[config.mk]
export PLATFORM = asap7
export DESIGN_NAME = audio_ser_tx
export DESIGN_NICKNAME = d
export VERILOG_FILES = /design/src/rtl/audio_ser_tx.sv
export SDC_FILE = /design/constraint.sdc
export NUM_CORES = 1
export LEC_CHECK = 0
export BUFFER_PORTS_ARGS = -buffer_cell BUFx2_ASAP7_75t_R
export CAP_MARGIN = 20
export CORE_MARGIN = 1
export CORE_UTILIZATION = 54
export CORNER = WC
export CTS_BUF_LIST = BUFx4_ASAP7_75t_R BUFx8_ASAP7_75t_R
export DETAILED_ROUTE_END_ITERATION = 12
export PLACE_DENSITY = 0.88
export SETUP_SLACK_MARGIN = 2.0
export SYNTH_ARGS = -nofsm -noshare
export SYNTH_HDL_FRONTEND = slang
export SYNTH_SLANG_ARGS = --single-unit
[constraint.sdc]
# times in ps, capacitances in fF
create_clock -name clk -period 480 [get_ports clk]
set_clock_uncertainty 15 [all_clocks]
set_input_delay 48 -clock clk [delete_from_list [all_inputs] [get_ports clk]]
set_output_delay 48 -clock clk [all_outputs]
set_load 1 [all_outputs]
[src/rtl/audio_ser_tx.sv]
// Stereo left-justified serial audio transmitter.
// A one-pair holding buffer feeds a 2*WIDTH-bit shift register, so the next
// pair can be accepted while the current frame is still being shifted out.
// The bit clock stops, and underrun pulses, when a frame ends with no pair waiting.
module audio_ser_tx #(
    parameter int WIDTH     = 24,
    parameter int BCLK_HALF = 2
) (
    input  logic             clk,
    input  logic             rst,
    input  logic [WIDTH-1:0] in_left,
    input  logic [WIDTH-1:0] in_right,
    input  logic             in_valid,
    output logic             in_ready,
    output logic             sclk,
    output logic             lrclk,
    output logic             sdata,
    output logic             busy,
    output logic             underrun
);

    localparam int DIV_W = (BCLK_HALF > 1) ? $clog2(BCLK_HALF) : 1;
    localparam int BIT_W = $clog2(2 * WIDTH);
    localparam logic [DIV_W-1:0] DIV_LAST  = DIV_W'(BCLK_HALF - 1);
    localparam logic [BIT_W-1:0] BIT_LAST  = BIT_W'(2 * WIDTH - 1);
    localparam logic [BIT_W-1:0] LEFT_LAST = BIT_W'(WIDTH - 1);

    typedef enum logic {IDLE, RUN} state_t;

    state_t             state_q, state_d;
    logic               buf_full_q, buf_full_d;
    logic [WIDTH-1:0]   buf_l_q, buf_l_d;
    logic [WIDTH-1:0]   buf_r_q, buf_r_d;
    logic [2*WIDTH-1:0] shift_q, shift_d;
    logic [DIV_W-1:0]   div_cnt_q, div_cnt_d;
    logic [BIT_W-1:0]   bit_cnt_q, bit_cnt_d;
    logic               sclk_q, sclk_d;
    logic               lrclk_q, lrclk_d;
    logic               sdata_q, sdata_d;
    logic               underrun_q, underrun_d;

    logic accept;
    logic fall;
    logic frame_end;
    logic load;

    assign accept    = in_valid && !buf_full_q;
    assign fall      = (state_q == RUN) && (div_cnt_q == DIV_LAST) && sclk_q;
    assign frame_end = fall && (bit_cnt_q == BIT_LAST);
    // A waiting pair starts a frame from IDLE, or chains directly at frame end.
    assign load      = buf_full_q && ((state_q == IDLE) || frame_end);

    // Next-state logic: buffer handshake, bit-clock divider, shifting and frame sequencing.
    always_comb begin
        state_d    = state_q;
        buf_full_d = buf_full_q;
        buf_l_d    = buf_l_q;
        buf_r_d    = buf_r_q;
        shift_d    = shift_q;
        div_cnt_d  = div_cnt_q;
        bit_cnt_d  = bit_cnt_q;
        sclk_d     = sclk_q;
        lrclk_d    = lrclk_q;
        sdata_d    = sdata_q;
        underrun_d = 1'b0;

        if (accept) begin
            buf_full_d = 1'b1;
            buf_l_d    = in_left;
            buf_r_d    = in_right;
        end

        if (state_q == RUN) begin
            if (div_cnt_q == DIV_LAST) begin
                div_cnt_d = '0;
                sclk_d    = !sclk_q;
            end else begin
                div_cnt_d = div_cnt_q + DIV_W'(1);
            end
        end

        // Data and word select only move on the falling bit-clock edge.
        if (fall && !frame_end) begin
            bit_cnt_d = bit_cnt_q + BIT_W'(1);
            shift_d   = shift_q << 1;
            sdata_d   = shift_q[2*WIDTH-2];
            lrclk_d   = lrclk_q || (bit_cnt_q == LEFT_LAST);
        end

        if (frame_end && !buf_full_q) begin
            state_d    = IDLE;
            bit_cnt_d  = '0;
            sclk_d     = 1'b0;
            lrclk_d    = 1'b0;
            sdata_d    = 1'b0;
            underrun_d = 1'b1;
        end

        if (load) begin
            state_d    = RUN;
            buf_full_d = 1'b0;
            shift_d    = {buf_l_q, buf_r_q};
            div_cnt_d  = '0;
            bit_cnt_d  = '0;
            sclk_d     = 1'b0;
            lrclk_d    = 1'b0;
            sdata_d    = buf_l_q[WIDTH-1];
        end
    end

    // Control state and serial outputs, cleared asynchronously.
    always_ff @(posedge clk or posedge rst) begin
        if (rst) begin
            state_q    <= IDLE;
            buf_full_q <= 1'b0;
            div_cnt_q  <= '0;
            bit_cnt_q  <= '0;
            sclk_q     <= 1'b0;
            lrclk_q    <= 1'b0;
            sdata_q    <= 1'b0;
            underrun_q <= 1'b0;
        end else begin
            state_q    <= state_d;
            buf_full_q <= buf_full_d;
            div_cnt_q  <= div_cnt_d;
            bit_cnt_q  <= bit_cnt_d;
            sclk_q     <= sclk_d;
            lrclk_q    <= lrclk_d;
            sdata_q    <= sdata_d;
            underrun_q <= underrun_d;
        end
    end

    // Sample storage; contents are qualified by buf_full_q and state, so no reset.
    always_ff @(posedge clk) begin
        buf_l_q <= buf_l_d;
        buf_r_q <= buf_r_d;
        shift_q <= shift_d;
    end

    assign in_ready = !buf_full_q;
    assign sclk     = sclk_q;
    assign lrclk    = lrclk_q;
    assign sdata    = sdata_q;
    assign busy     = (state_q == RUN);
    assign underrun = underrun_q;

endmodule

==> results of run 1 <==
==> final timing paths <==
path,slack (ps),depth (start not counted),endpoint,from
min in group asynchronous,19,4,buf_full_q,rst
worst min-delay path,11,4,buf_l_q[21],in_left[21]
max in group asynchronous,386,4,busy,rst
worst min register to register,68,1,shift_q[0],buf_r_q[0]
worst max register to register,17,5,shift_q[24],bit_cnt_q[2]
worst max-delay path,17,5,shift_q[24],bit_cnt_q[2]
==> placed cells by master (no fill, tap or decap), drive strengths merged <==
| master | n |
|---|---|
| NOR3 | 1 |
| XNOR2 | 1 |
| OAI21 | 1 |
| AND3 | 5 |
| DFFASRHQN | 13 |
| NOR2 | 50 |
| XOR2 | 1 |
| OA211 | 2 |
| OR5 | 1 |
| OA31 | 1 |
| AND2 | 7 |
| AO21 | 54 |
| NAND2 | 6 |
| AO32 | 1 |
| CKINVDC | 2 |
| OR3 | 3 |
| OAI22 | 1 |
| OR4 | 2 |
| DFFHQN | 95 |
| TIEHI | 13 |
| INV | 109 |
| AOI22 | 1 |
| OA21 | 2 |
| AO222 | 45 |
| AO31 | 1 |
| NAND3 | 1 |
| AOI21 | 2 |
| BUF | 184 |
| OR2 | 2 |
==> report_power, final <==
part | internal [W] | total [W] | switching, W
sequential | 0.000326 | 0.000359 | 0.0000323
clock | 0.0000357 | 0.000107 | 0.0000713
combinational | 0.000114 | 0.000202 | 0.0000870
==> per-layer routing <==
layer,vias up,part of all wire,wire length [µm]
M1,1764,-,-
M2,2287,0.36,384
M3,249,0.52,566
M4,59,0.075,81
M5,0,0.044,48
M6,0,0,0
M7,-,0,0
==> cell type report <==
| cell class | instances | area, µm² |
|---|---|---|
| fillers | 480 | 35.3 |
| flip-flops and latches | 108 | 32.6 |
| multi-input cells | 191 | 21.6 |
| repair buffers | 174 | 13.1 |
| inverters | 105 | 4.59 |
| well taps | 78 | 2.27 |
| clock buffers | 10 | 1.02 |
| clock inverters | 6 | 1.01 |
| tie cells | 13 | 0.569 |
==> critical path: cells and delay by family, from the launching register on <==
kind / cells / cell delay, ps
flip-flops: 1 / 112
AO/OA/AOI/OAI: 1 / 54
AND/OR/NAND/NOR: 3 / 197
buffers and inverters: 1 / 61
==> sequential cells by signal, summed over array words and instances, names as in the netlist <==
| register | count |
|---|---|
| lrclk | 1 |
| bit_cnt_q | 6 |
| buf_l_q | 24 |
| buf_r_q | 24 |
| busy | 1 |
| sdata | 1 |
| buf_full_q | 1 |
| underrun | 1 |
| sclk | 1 |
| div_cnt_q | 1 |
| shift_q | 47 |
==> metrics by stage <==
stage	instances	setup WS, ps	util	total power, W	instance area [µm²]
global placement	568	24.5	0.601	0.000549	67.3
detailed placement	568	16.2	0.601	0.000554	67.3
global route	685	7.86	0.685	0.000689	76.7
CTS	684	7.08	0.684	0.000665	76.6
finish	685	16.6	0.685	0.000667	76.7
floorplan	445	2.97	-	0.000528	62.2
==> logic make-up after synthesis <==
logic type	after synthesis	share of synthesized area
buffers and inverters	133	0.120
AOI/OAI and AO/OA	111	0.231
DFF	108	0.529
and+or+nand+nor	78	0.114
xor gates and xnor gates	2	0.00520
other	1	0.000709
==> timing repair <==
action | CTS | global route
endpoints found under the setup margin | 0 | 40
gates resized for setup | 0 | 2
endpoints found under the hold margin | 62 | 0
hold buffers | 100 | 0
setup buffers | 0 | 1
==> results.txt, run 1 <==
cell count after synthesis - 433
max-cap violations - 0
Tot GR Track Use - 0.0863
number of CTS-inserted buffers - 9
Startpoint Class - register
Slowest-stage cell, CP - DFFASRHQNx1
grt ovf - 0
clock sinks - 108
Die Width - 12.7 µm
DRC viols - 0
layout cell share with drive strength beyond 1 - 0.415
Clock Latency Late Sink - 99 ps
worst slew slack as a fraction of its limit - 0.468
Tcrit/Tclk final - 0.965
vias - 4,359
crit path time final - 463 ps
CP max stage delay - 112 ps
Die H - 12.7 µm
Clock H-tree levels - 3
mapped cell area - 61.7 µm²
sequential element share of the synthesized area - 0.529
clock-pin slew on the worst setup and hold paths - 47 ps
GR peak layer - M3
M3 Track Usage GR - 0.184
ys flop type - DFFHQNx1
grt M4 use - 0.0213
Syn-to-layout area delta - 24.4%
Fin Setup TNS - 0 ps
post-synth top area share - 0.449
Slew Viols, Final - 0
status - completed
fin nets - 653
share of synthesized registers carrying an async set or reset - 0.120
synth top area cells - DFFHQNx1 45%, AO222x2 13%, DFFASRHQNx1 8.0%
Power Density - 8690 nW/µm²
M2 usage - 0.178
Setup Viol. Count Final - 0
Required @ worst endpoint - 542 ps
IO Port Bufs - 56
CP max FO - 29
Ys Warns - 1
Placement Rows - 39
Ports - 57
Initial Util - 0.551
distinct cell type count after synthesis - 30
endpoints failing hold - 0
fmax - 2.16 GHz
hold slack - 10.9 ps
Routed WL - 1080 µm
post-synth top area cell - DFFHQNx1
#FFs+latches synth - 108
leading cell types by count after synthesis - 105 x INVx1, 95 x DFFHQNx1, 54 x AO21x1
Initial DRC Count - 115
RSZ-0062 raised after global routing - false
first-pass GRT wire length - 1850 µm
gp weighted congestion - 0.519
Clock Root Buffer - BUFx4
Die Area - 161 µm²
TritonRoute pass-1 iters - 4
WL per Instance - 1.58 µm
most frequent cell after synthesis - INVx1
VDD IR-drop max - 3.55 mV
HP Class - input pin to register
antenna-violating nets left - 0
CP endpoint kind - register
CTS tree - done
HPWL after DPL - 683 µm
Setup Crit Path Kind - register to register
core footprint - 112 µm²
Worst Path Arrival - 526 ps
Lkg Pwr - 850 nW
Longest Clk Path Bufs - 2
DR vias/cell - 6.36
Synth Area per Inst - 0.142 µm²
vias in the first global route - 4,229
Worst-Margin Slew - 170 ps
Cell Chain, Critical Path - OR4x1, OR5x1, NAND2x1, BUFx4f, AO222x2
pin count of the biggest net entering global routing - 49
antenna fix cells - 0
No activity file was read; power rests on OpenSTA's default activity.
==> run 2: changes to the inputs <==
--- a/config.mk
+++ b/config.mk
@@ -12,7 +12,7 @@
 export CORNER = WC
 export CTS_BUF_LIST = BUFx4_ASAP7_75t_R BUFx8_ASAP7_75t_R
 export DETAILED_ROUTE_END_ITERATION = 12
-export PLACE_DENSITY = 0.88
+export PLACE_DENSITY = 0.87
 export SETUP_SLACK_MARGIN = 2.0
 export SYNTH_ARGS = -nofsm -noshare
 export SYNTH_HDL_FRONTEND = slang
==> run 2 against run 1 <==
Clock power about the same. Largest cell class unchanged. Wire length decreased by 3.1%. Setup slack got worse by 0.56 ps. Power decreased by 0.27%. Die area unchanged. Sequential share of layout area increased by 0.42 points. Fmax decreased by 0.12%. Final area decreased by 0.99%. Combinational power decreased by 2%. Clock-buffer cell count increased by 1. Core utilization decreased by 0.68 points. Register-to-register slack about the same.
==> results.txt, run 2 (synthesized netlist as in run 1, its figures left out) <==
status - completed
Slowest-stage cell, CP - DFFASRHQNx1
DR vias/cell - 6.17 (-3.1%)
grt ovf - 0 (unchanged)
Gate power share - 0.298 (-0.004)
most frequent cells in the layout - 167 x BUFx2, 105 x INVx1, 95 x DFFHQNx1, 54 x AO21x1, 50 x NOR2x1
Tot GR Track Use - 0.0827 (-0.00362)
Syn-to-layout area delta - 23.2%
Initial DRC Count - 154 (+34%)
Clock H-tree levels - 3 (unchanged)
Placement Rows - 39 (unchanged)
M3 Track Usage GR - 0.174 (-0.00938)
TritonRoute pass-1 iters - 6 (+2)
Setup Viol. Count Final - 0 (unchanged)
fmax - 2.16 GHz (-0.12%)
IO Port Bufs - 56 (unchanged)
max-cap violations - 0 (unchanged)
antenna-violating nets left - 0 (unchanged)
gp weighted congestion - 0.511 (-1.5%)
HPWL after DPL - 658 µm (-3.7%)
CTS tree - done
worst slew slack as a fraction of its limit - 0.404 (-0.0640)
grt M4 use - 0.0206 (-0.000736)
Cell Chain, Critical Path - OR4x1, OR5x1, NAND2x1, BUFx4f, AO222x2
DRC viols - 0 (unchanged)
endpoints failing hold - 0 (unchanged)
clock-pin slew on the worst setup and hold paths - 46 ps (about the same)
Top Registers - shift_q (47), buf_l_q (24), buf_r_q (24)
Fin Setup TNS - 0 ps (unchanged)
CP endpoint kind - register
register with the most flip-flops - shift_q
Internal Pwr Total - 0.000479 W (+0.59%)
WP buf/inv - 1 (unchanged)
Longest Clk Path Bufs - 2 (unchanged)
antenna fix cells - 0 (unchanged)
Required @ worst endpoint - 541 ps (about the same)
NetSw - 0.000186 W (-2.4%)
core footprint - 112 µm² (unchanged)
commonest non-fill, non-tap cell in the layout - BUFx2
Worst-Margin Slew - 191 ps (+20.5 ps)
HP Class - input pin to register
vias in the first global route - 4,169 (-1.4%)
fin nets - 651 (-0.31%)
Worst Path Arrival - 525 ps (about the same)
vias - 4,211 (-3.4%)
Lkg Pwr - 834 nW (-1.9%)
R2R setup slack - 16 ps (about the same)
number of CTS-inserted buffers - 9 (unchanged)
GR peak layer - M3
final worst slack - 16.1 ps (-0.562 ps)
CP max FO - 29 (unchanged)
setup bufs post-CTS - 0 (unchanged)
hold slack - 13.0 ps (+2.06 ps)
Initial Util - 0.551 (unchanged)
Clock Latency Late Sink - 96 ps (-2 ps)
RSZ-0062 raised after global routing - false
Slew Viols, Final - 0 (unchanged)
Ports - 57 (unchanged)
Largest register FFs - 47 (unchanged)
Die Width - 12.7 µm (unchanged)
Die Area - 161 µm² (unchanged)
VDD IR-drop max - 4.73 mV (+33%)
CP max stage delay - 112 ps (about the same)
Setup Crit Path Kind - register to register
WL per Instance - 1.53 µm (-2.8%)
Routed WL - 1050 µm (-3.1%)
layout cell share with drive strength beyond 1 - 0.413 (-0.00193)
Clock Power Share - 0.162 (+0.002)
Worst path top cell family by delay - simple AND/OR/NAND/NOR gates
crit path time final - 464 ps (+0.562 ps)
Sw Share - 0.280 (-0.00612)
first-pass GRT wire length - 1770 µm (-4.1%)
pin count of the biggest net entering global routing - 73 (+49%)
clock sinks - 108 (unchanged)
Clock Root Buffer - BUFx4
Power Density - 8760 nW/µm² (+0.73%)
Startpoint Class - register
Critical Path Stages - 5 (unchanged)
R2R depth - 5 (unchanged)
Tcrit/Tclk final - 0.966 (+0.00117)
Die H - 12.7 µm (unchanged)
Hold Path Stages - 4 (unchanged)
M2 usage - 0.167 (-0.0106)
Seq pwr share - 0.541 (+0.004)
pre-CTS setup slack - 16.9 ps (+0.642 ps)
## run 2: worst register-to-register path, stage by stage (launching register included)
cell and delay (ps):
DFFASRHQNx1 112, OR4x1 67, OR5x1 94, NAND2x1 38
BUFx4f 60, AO222x2 58
## run 2: what timing repair did
item | CTS | global route
setup endpoints to repair | 0 | 41
endpoints found under the hold margin | 62 | 0
hold buffers | 100 | 0
gates resized for setup | 0 | 2
## run 2: per-layer routing
layer | wire length, µm | vias up
M1 | - | 1760
M2 | 384 | 2191
M3 | 537 | 199
M4 | 66 | 61
M5 | 59 | 0
M6 | 0 | 0
M7 | 0 | -
## run 2: through the flow
stage | utilization | total power (W) | cell area, µm² | instances
finish | 0.678 | 0.000666 | 76.0 | 683
floorplan | - | 0.000528 | 62.2 | 445
global route | 0.678 | 0.000688 | 76.0 | 683
detailed placement | 0.598 | 0.000554 | 67.0 | 567
global placement | 0.598 | 0.000549 | 67.0 | 567
CTS | 0.678 | 0.000665 | 75.9 | 683
## run 2: area by class of cell
class,count,area (µm²)
clock inverter,5,0.437
clock buffer,11,1.20
tie,13,0.569
sequential,108,32.6
tap,78,2.27
multi-input combinational,191,21.6
timing repair buffer,172,12.7
fill,489,36.0
inverter,105,4.59
## run 2: path summary, 6_finish.rpt
kind | from | to
max | bit_cnt_q[3] | shift_q[39]
min | in_left[16] | buf_l_q[16]
max reg2reg | bit_cnt_q[3] | shift_q[39]
min reg2reg | buf_r_q[0] | shift_q[0]
max in group asynchronous | rst | sdata
min in group asynchronous | rst | lrclk
## run 2: power by group through the flow
stage          Clock, W  Sequential, W  Combinational, W
4_1_cts        0.000108       0.000360          0.000197
3_3_place_gp          0       0.000368          0.000181
2_1_floorplan         0       0.000367          0.000161
3_5_place_dp          0       0.000368          0.000186
5_1_grt        0.000115       0.000364          0.000209
6_report       0.000108       0.000360          0.000198
==> run 3: changes to the inputs <==
--- a/config.mk
+++ b/config.mk
@@ -8,11 +8,11 @@
 export BUFFER_PORTS_ARGS = -buffer_cell BUFx2_ASAP7_75t_R
 export CAP_MARGIN = 20
 export CORE_MARGIN = 1
-export CORE_UTILIZATION = 54
+export CORE_UTILIZATION = 60
 export CORNER = WC
 export CTS_BUF_LIST = BUFx4_ASAP7_75t_R BUFx8_ASAP7_75t_R
 export DETAILED_ROUTE_END_ITERATION = 12
-export PLACE_DENSITY = 0.87
+export PLACE_DENSITY = 0.91
 export SETUP_SLACK_MARGIN = 2.0
 export SYNTH_ARGS = -nofsm -noshare
 export SYNTH_HDL_FRONTEND = slang
==> constraint.sdc (replaced) <==
# times in ps, capacitances in fF
create_clock -name clk -period 528 [get_ports clk]
set_clock_uncertainty 15 [all_clocks]
set_input_delay 52.8 -clock clk [delete_from_list [all_inputs] [get_ports clk]]
set_output_delay 52.8 -clock clk [all_outputs]
set_load 1 [all_outputs]
==> run 3 against run 2 <==
Core utilization is 7.0 points higher. Cell count is 1.5% lower. Non-clock buffer count is 4 lower. Sequential share of layout area is 0.28 points higher.
==> results.txt, run 3 (synthesized netlist as in run 1, its figures left out) <==
fin nets - 647 (-0.61%)
Die H - 12.1 µm (-4.3%)
Tcrit/Tclk final - 0.925 (-0.0419)
most frequent cells in the layout - 162 x BUFx2, 105 x INVx1, 95 x DFFHQNx1, 54 x AO21x1, 50 x NOR2x1
Worst Path Arrival - 549 ps (+24 ps)
Worst path top cell family by delay - simple AND/OR/NAND/NOR gates
clock-pin slew on the worst setup and hold paths - 42 ps (-4 ps)
TritonRoute pass-1 iters - 4 (-2)
WP buf/inv - 1 (unchanged)
gp weighted congestion - 0.535 (+4.7%)
Slowest-stage cell, CP - DFFASRHQNx1
pin count of the biggest net entering global routing - 48 (-34%)
Die Width - 12.1 µm (-4.3%)
Ports - 57 (unchanged)
Startpoint Class - register
Clock Power Share - 0.154 (-0.008)
Setup Viol. Count Final - 0 (unchanged)
status - completed
commonest non-fill, non-tap cell in the layout - BUFx2
Required @ worst endpoint - 589 ps (+48 ps)
Lkg Pwr - 835 nW (about the same)
crit path time final - 488 ps (+24.3 ps)
CP endpoint kind - register
Worst-Margin Slew - 172 ps (-18.9 ps)
WL per Instance - 1.57 µm (+2.6%)
DR vias/cell - 6.32 (+2.5%)
worst slew slack as a fraction of its limit - 0.463 (+0.0591)
Placement Rows - 37 (-5.1%)
filler instances - 451 (-7.8%)
register with the most flip-flops - shift_q
hold slack - 19.8 ps (+6.87 ps)
Top Registers - shift_q (47), buf_l_q (24), buf_r_q (24)
HPWL after DPL - 682 µm (+3.8%)
Longest Clk Path Bufs - 2 (unchanged)
endpoints failing hold - 0 (unchanged)
CTS tree - done
Clock H-tree levels - 3 (unchanged)
first-pass GRT wire length - 1810 µm (+1.9%)
Clock Root Buffer - BUFx4
Tot GR Track Use - 0.0917 (+0.00899)
layout cell share with drive strength beyond 1 - 0.407 (-0.00588)
Slew Viols, Final - 0 (unchanged)
antenna fix cells - 0 (unchanged)
vias - 4,253 (+1.0%)
clock sinks - 108 (unchanged)
setup bufs post-CTS - 0 (unchanged)
Seq pwr share - 0.549 (+0.008)
total power - 0.000598 W (-10%)
HP Class - input pin to register
DRC viols - 0 (unchanged)
VDD IR-drop max - 3.28 mV (-31%)
fmax - 2.05 GHz (-5.0%)
NetSw - 0.000164 W (-12%)
Initial DRC Count - 191 (+24%)
Die Area - 147 µm² (-8.5%)
Internal Pwr Total - 0.000433 W (-9.5%)
Syn-to-layout area delta - 22.4%
CP max stage delay - 118 ps (+6 ps)
RSZ-0062 raised after global routing - false
Largest register FFs - 47 (unchanged)
CP max FO - 47 (+62%)
Routed WL - 1060 µm (+1.0%)
Fin Setup TNS - 0 ps (unchanged)
Clock Latency Late Sink - 97 ps (about the same)
IO Port Bufs - 56 (unchanged)
Gate power share - 0.297 (about the same)
Cell Chain, Critical Path - OR4x1, OR5x1, NAND2x1, BUFx6f, AO222x2
vias in the first global route - 4,284 (+2.8%)
number of CTS-inserted buffers - 9 (unchanged)
antenna-violating nets left - 0 (unchanged)
core footprint - 101 µm² (-9.9%)
max-cap violations - 0 (unchanged)
Sw Share - 0.274 (-0.00520)
Power Density - 7920 nW/µm² (-9.5%)
grt ovf - 0 (unchanged)
Initial Util - 0.612 (+0.0608)
Setup Crit Path Kind - register to register
run 3: cell types whose count changed in the layout (fill, tap and decap cells not counted):
cell	delta
BUFx4f	-1
BUFx4	+1
BUFx6f	+1
BUFx2	-5
INVx2	-2
BUFx5	+2
BUFx3	-1
INVx6	-1
INVx5	-2
INVx3	+2
run 3: final timing paths:
kind,from,endpoint,slack (ps),depth (start not counted)
min reg2reg,buf_r_q[0],shift_q[0],62,1
max,bit_cnt_q[1],shift_q[27],40,5
min in group asynchronous,rst,bit_cnt_q[2],26,4
max reg2reg,bit_cnt_q[1],shift_q[27],40,5
min,in_left[1],buf_l_q[1],20,4
max in group asynchronous,rst,bit_cnt_q[0],427,4
run 3: what timing repair did:
| action | in CTS | in global routing |
|---|---|---|
| gates resized for setup | 0 | 0 |
| hold buffers | 100 | 0 |
| endpoints found under the hold margin | 62 | 0 |
run 3: worst min-delay path: stages:
cell and delay, ps:
BUFx2 23, BUFx2 26, BUFx2 26, AO21x1 30
run 3: per-stage QoR:
step / cell area, µm² / std cells / utilization / setup slack (ps)
floorplan: 62.2 / 445 / - / 45.7
global placement: 66.8 / 559 / 0.662 / 52.9
detailed placement: 66.8 / 559 / 0.662 / 46.5
CTS: 75.5 / 673 / 0.748 / 46.0
global route: 75.5 / 673 / 0.748 / 28.4
finish: 75.5 / 673 / 0.748 / 39.8
run 3: area by class of cell:
| type | instances | area [µm²] | share of cell area |
|---|---|---|---|
| Sequential cell | 108 | 32.6 | 0.432 |
| Multi-Input combinational cell | 191 | 21.6 | 0.286 |
| Timing Repair Buffer | 168 | 12.5 | 0.166 |
| Inverter | 105 | 4.59 | 0.0608 |
| Tap cell | 74 | 2.16 | 0.0286 |
| Clock buffer | 12 | 1.30 | 0.0172 |
| Tie cell | 13 | 0.569 | 0.00753 |
| Clock inverter | 2 | 0.146 | 0.00193 |
run 3: power groups by stage:
| stage | clock network (W) | logic [W] | registers, W |
|---|---|---|---|
| after global routing | 0.0000975 | 0.000187 | 0.000332 |
| final | 0.0000920 | 0.000178 | 0.000329 |
| after global placement | 0 | 0.000160 | 0.000336 |
| after CTS | 0.0000925 | 0.000176 | 0.000329 |
| after floorplan | 0 | 0.000146 | 0.000333 |
| after detailed placement | 0 | 0.000165 | 0.000337 |
run 3: per-layer routing:
metal,GRT usage,wire length (µm)
M7,0,0
M6,0,0
M5,0.0303,38
M4,0.0317,71
M3,0.195,553
M2,0.190,395
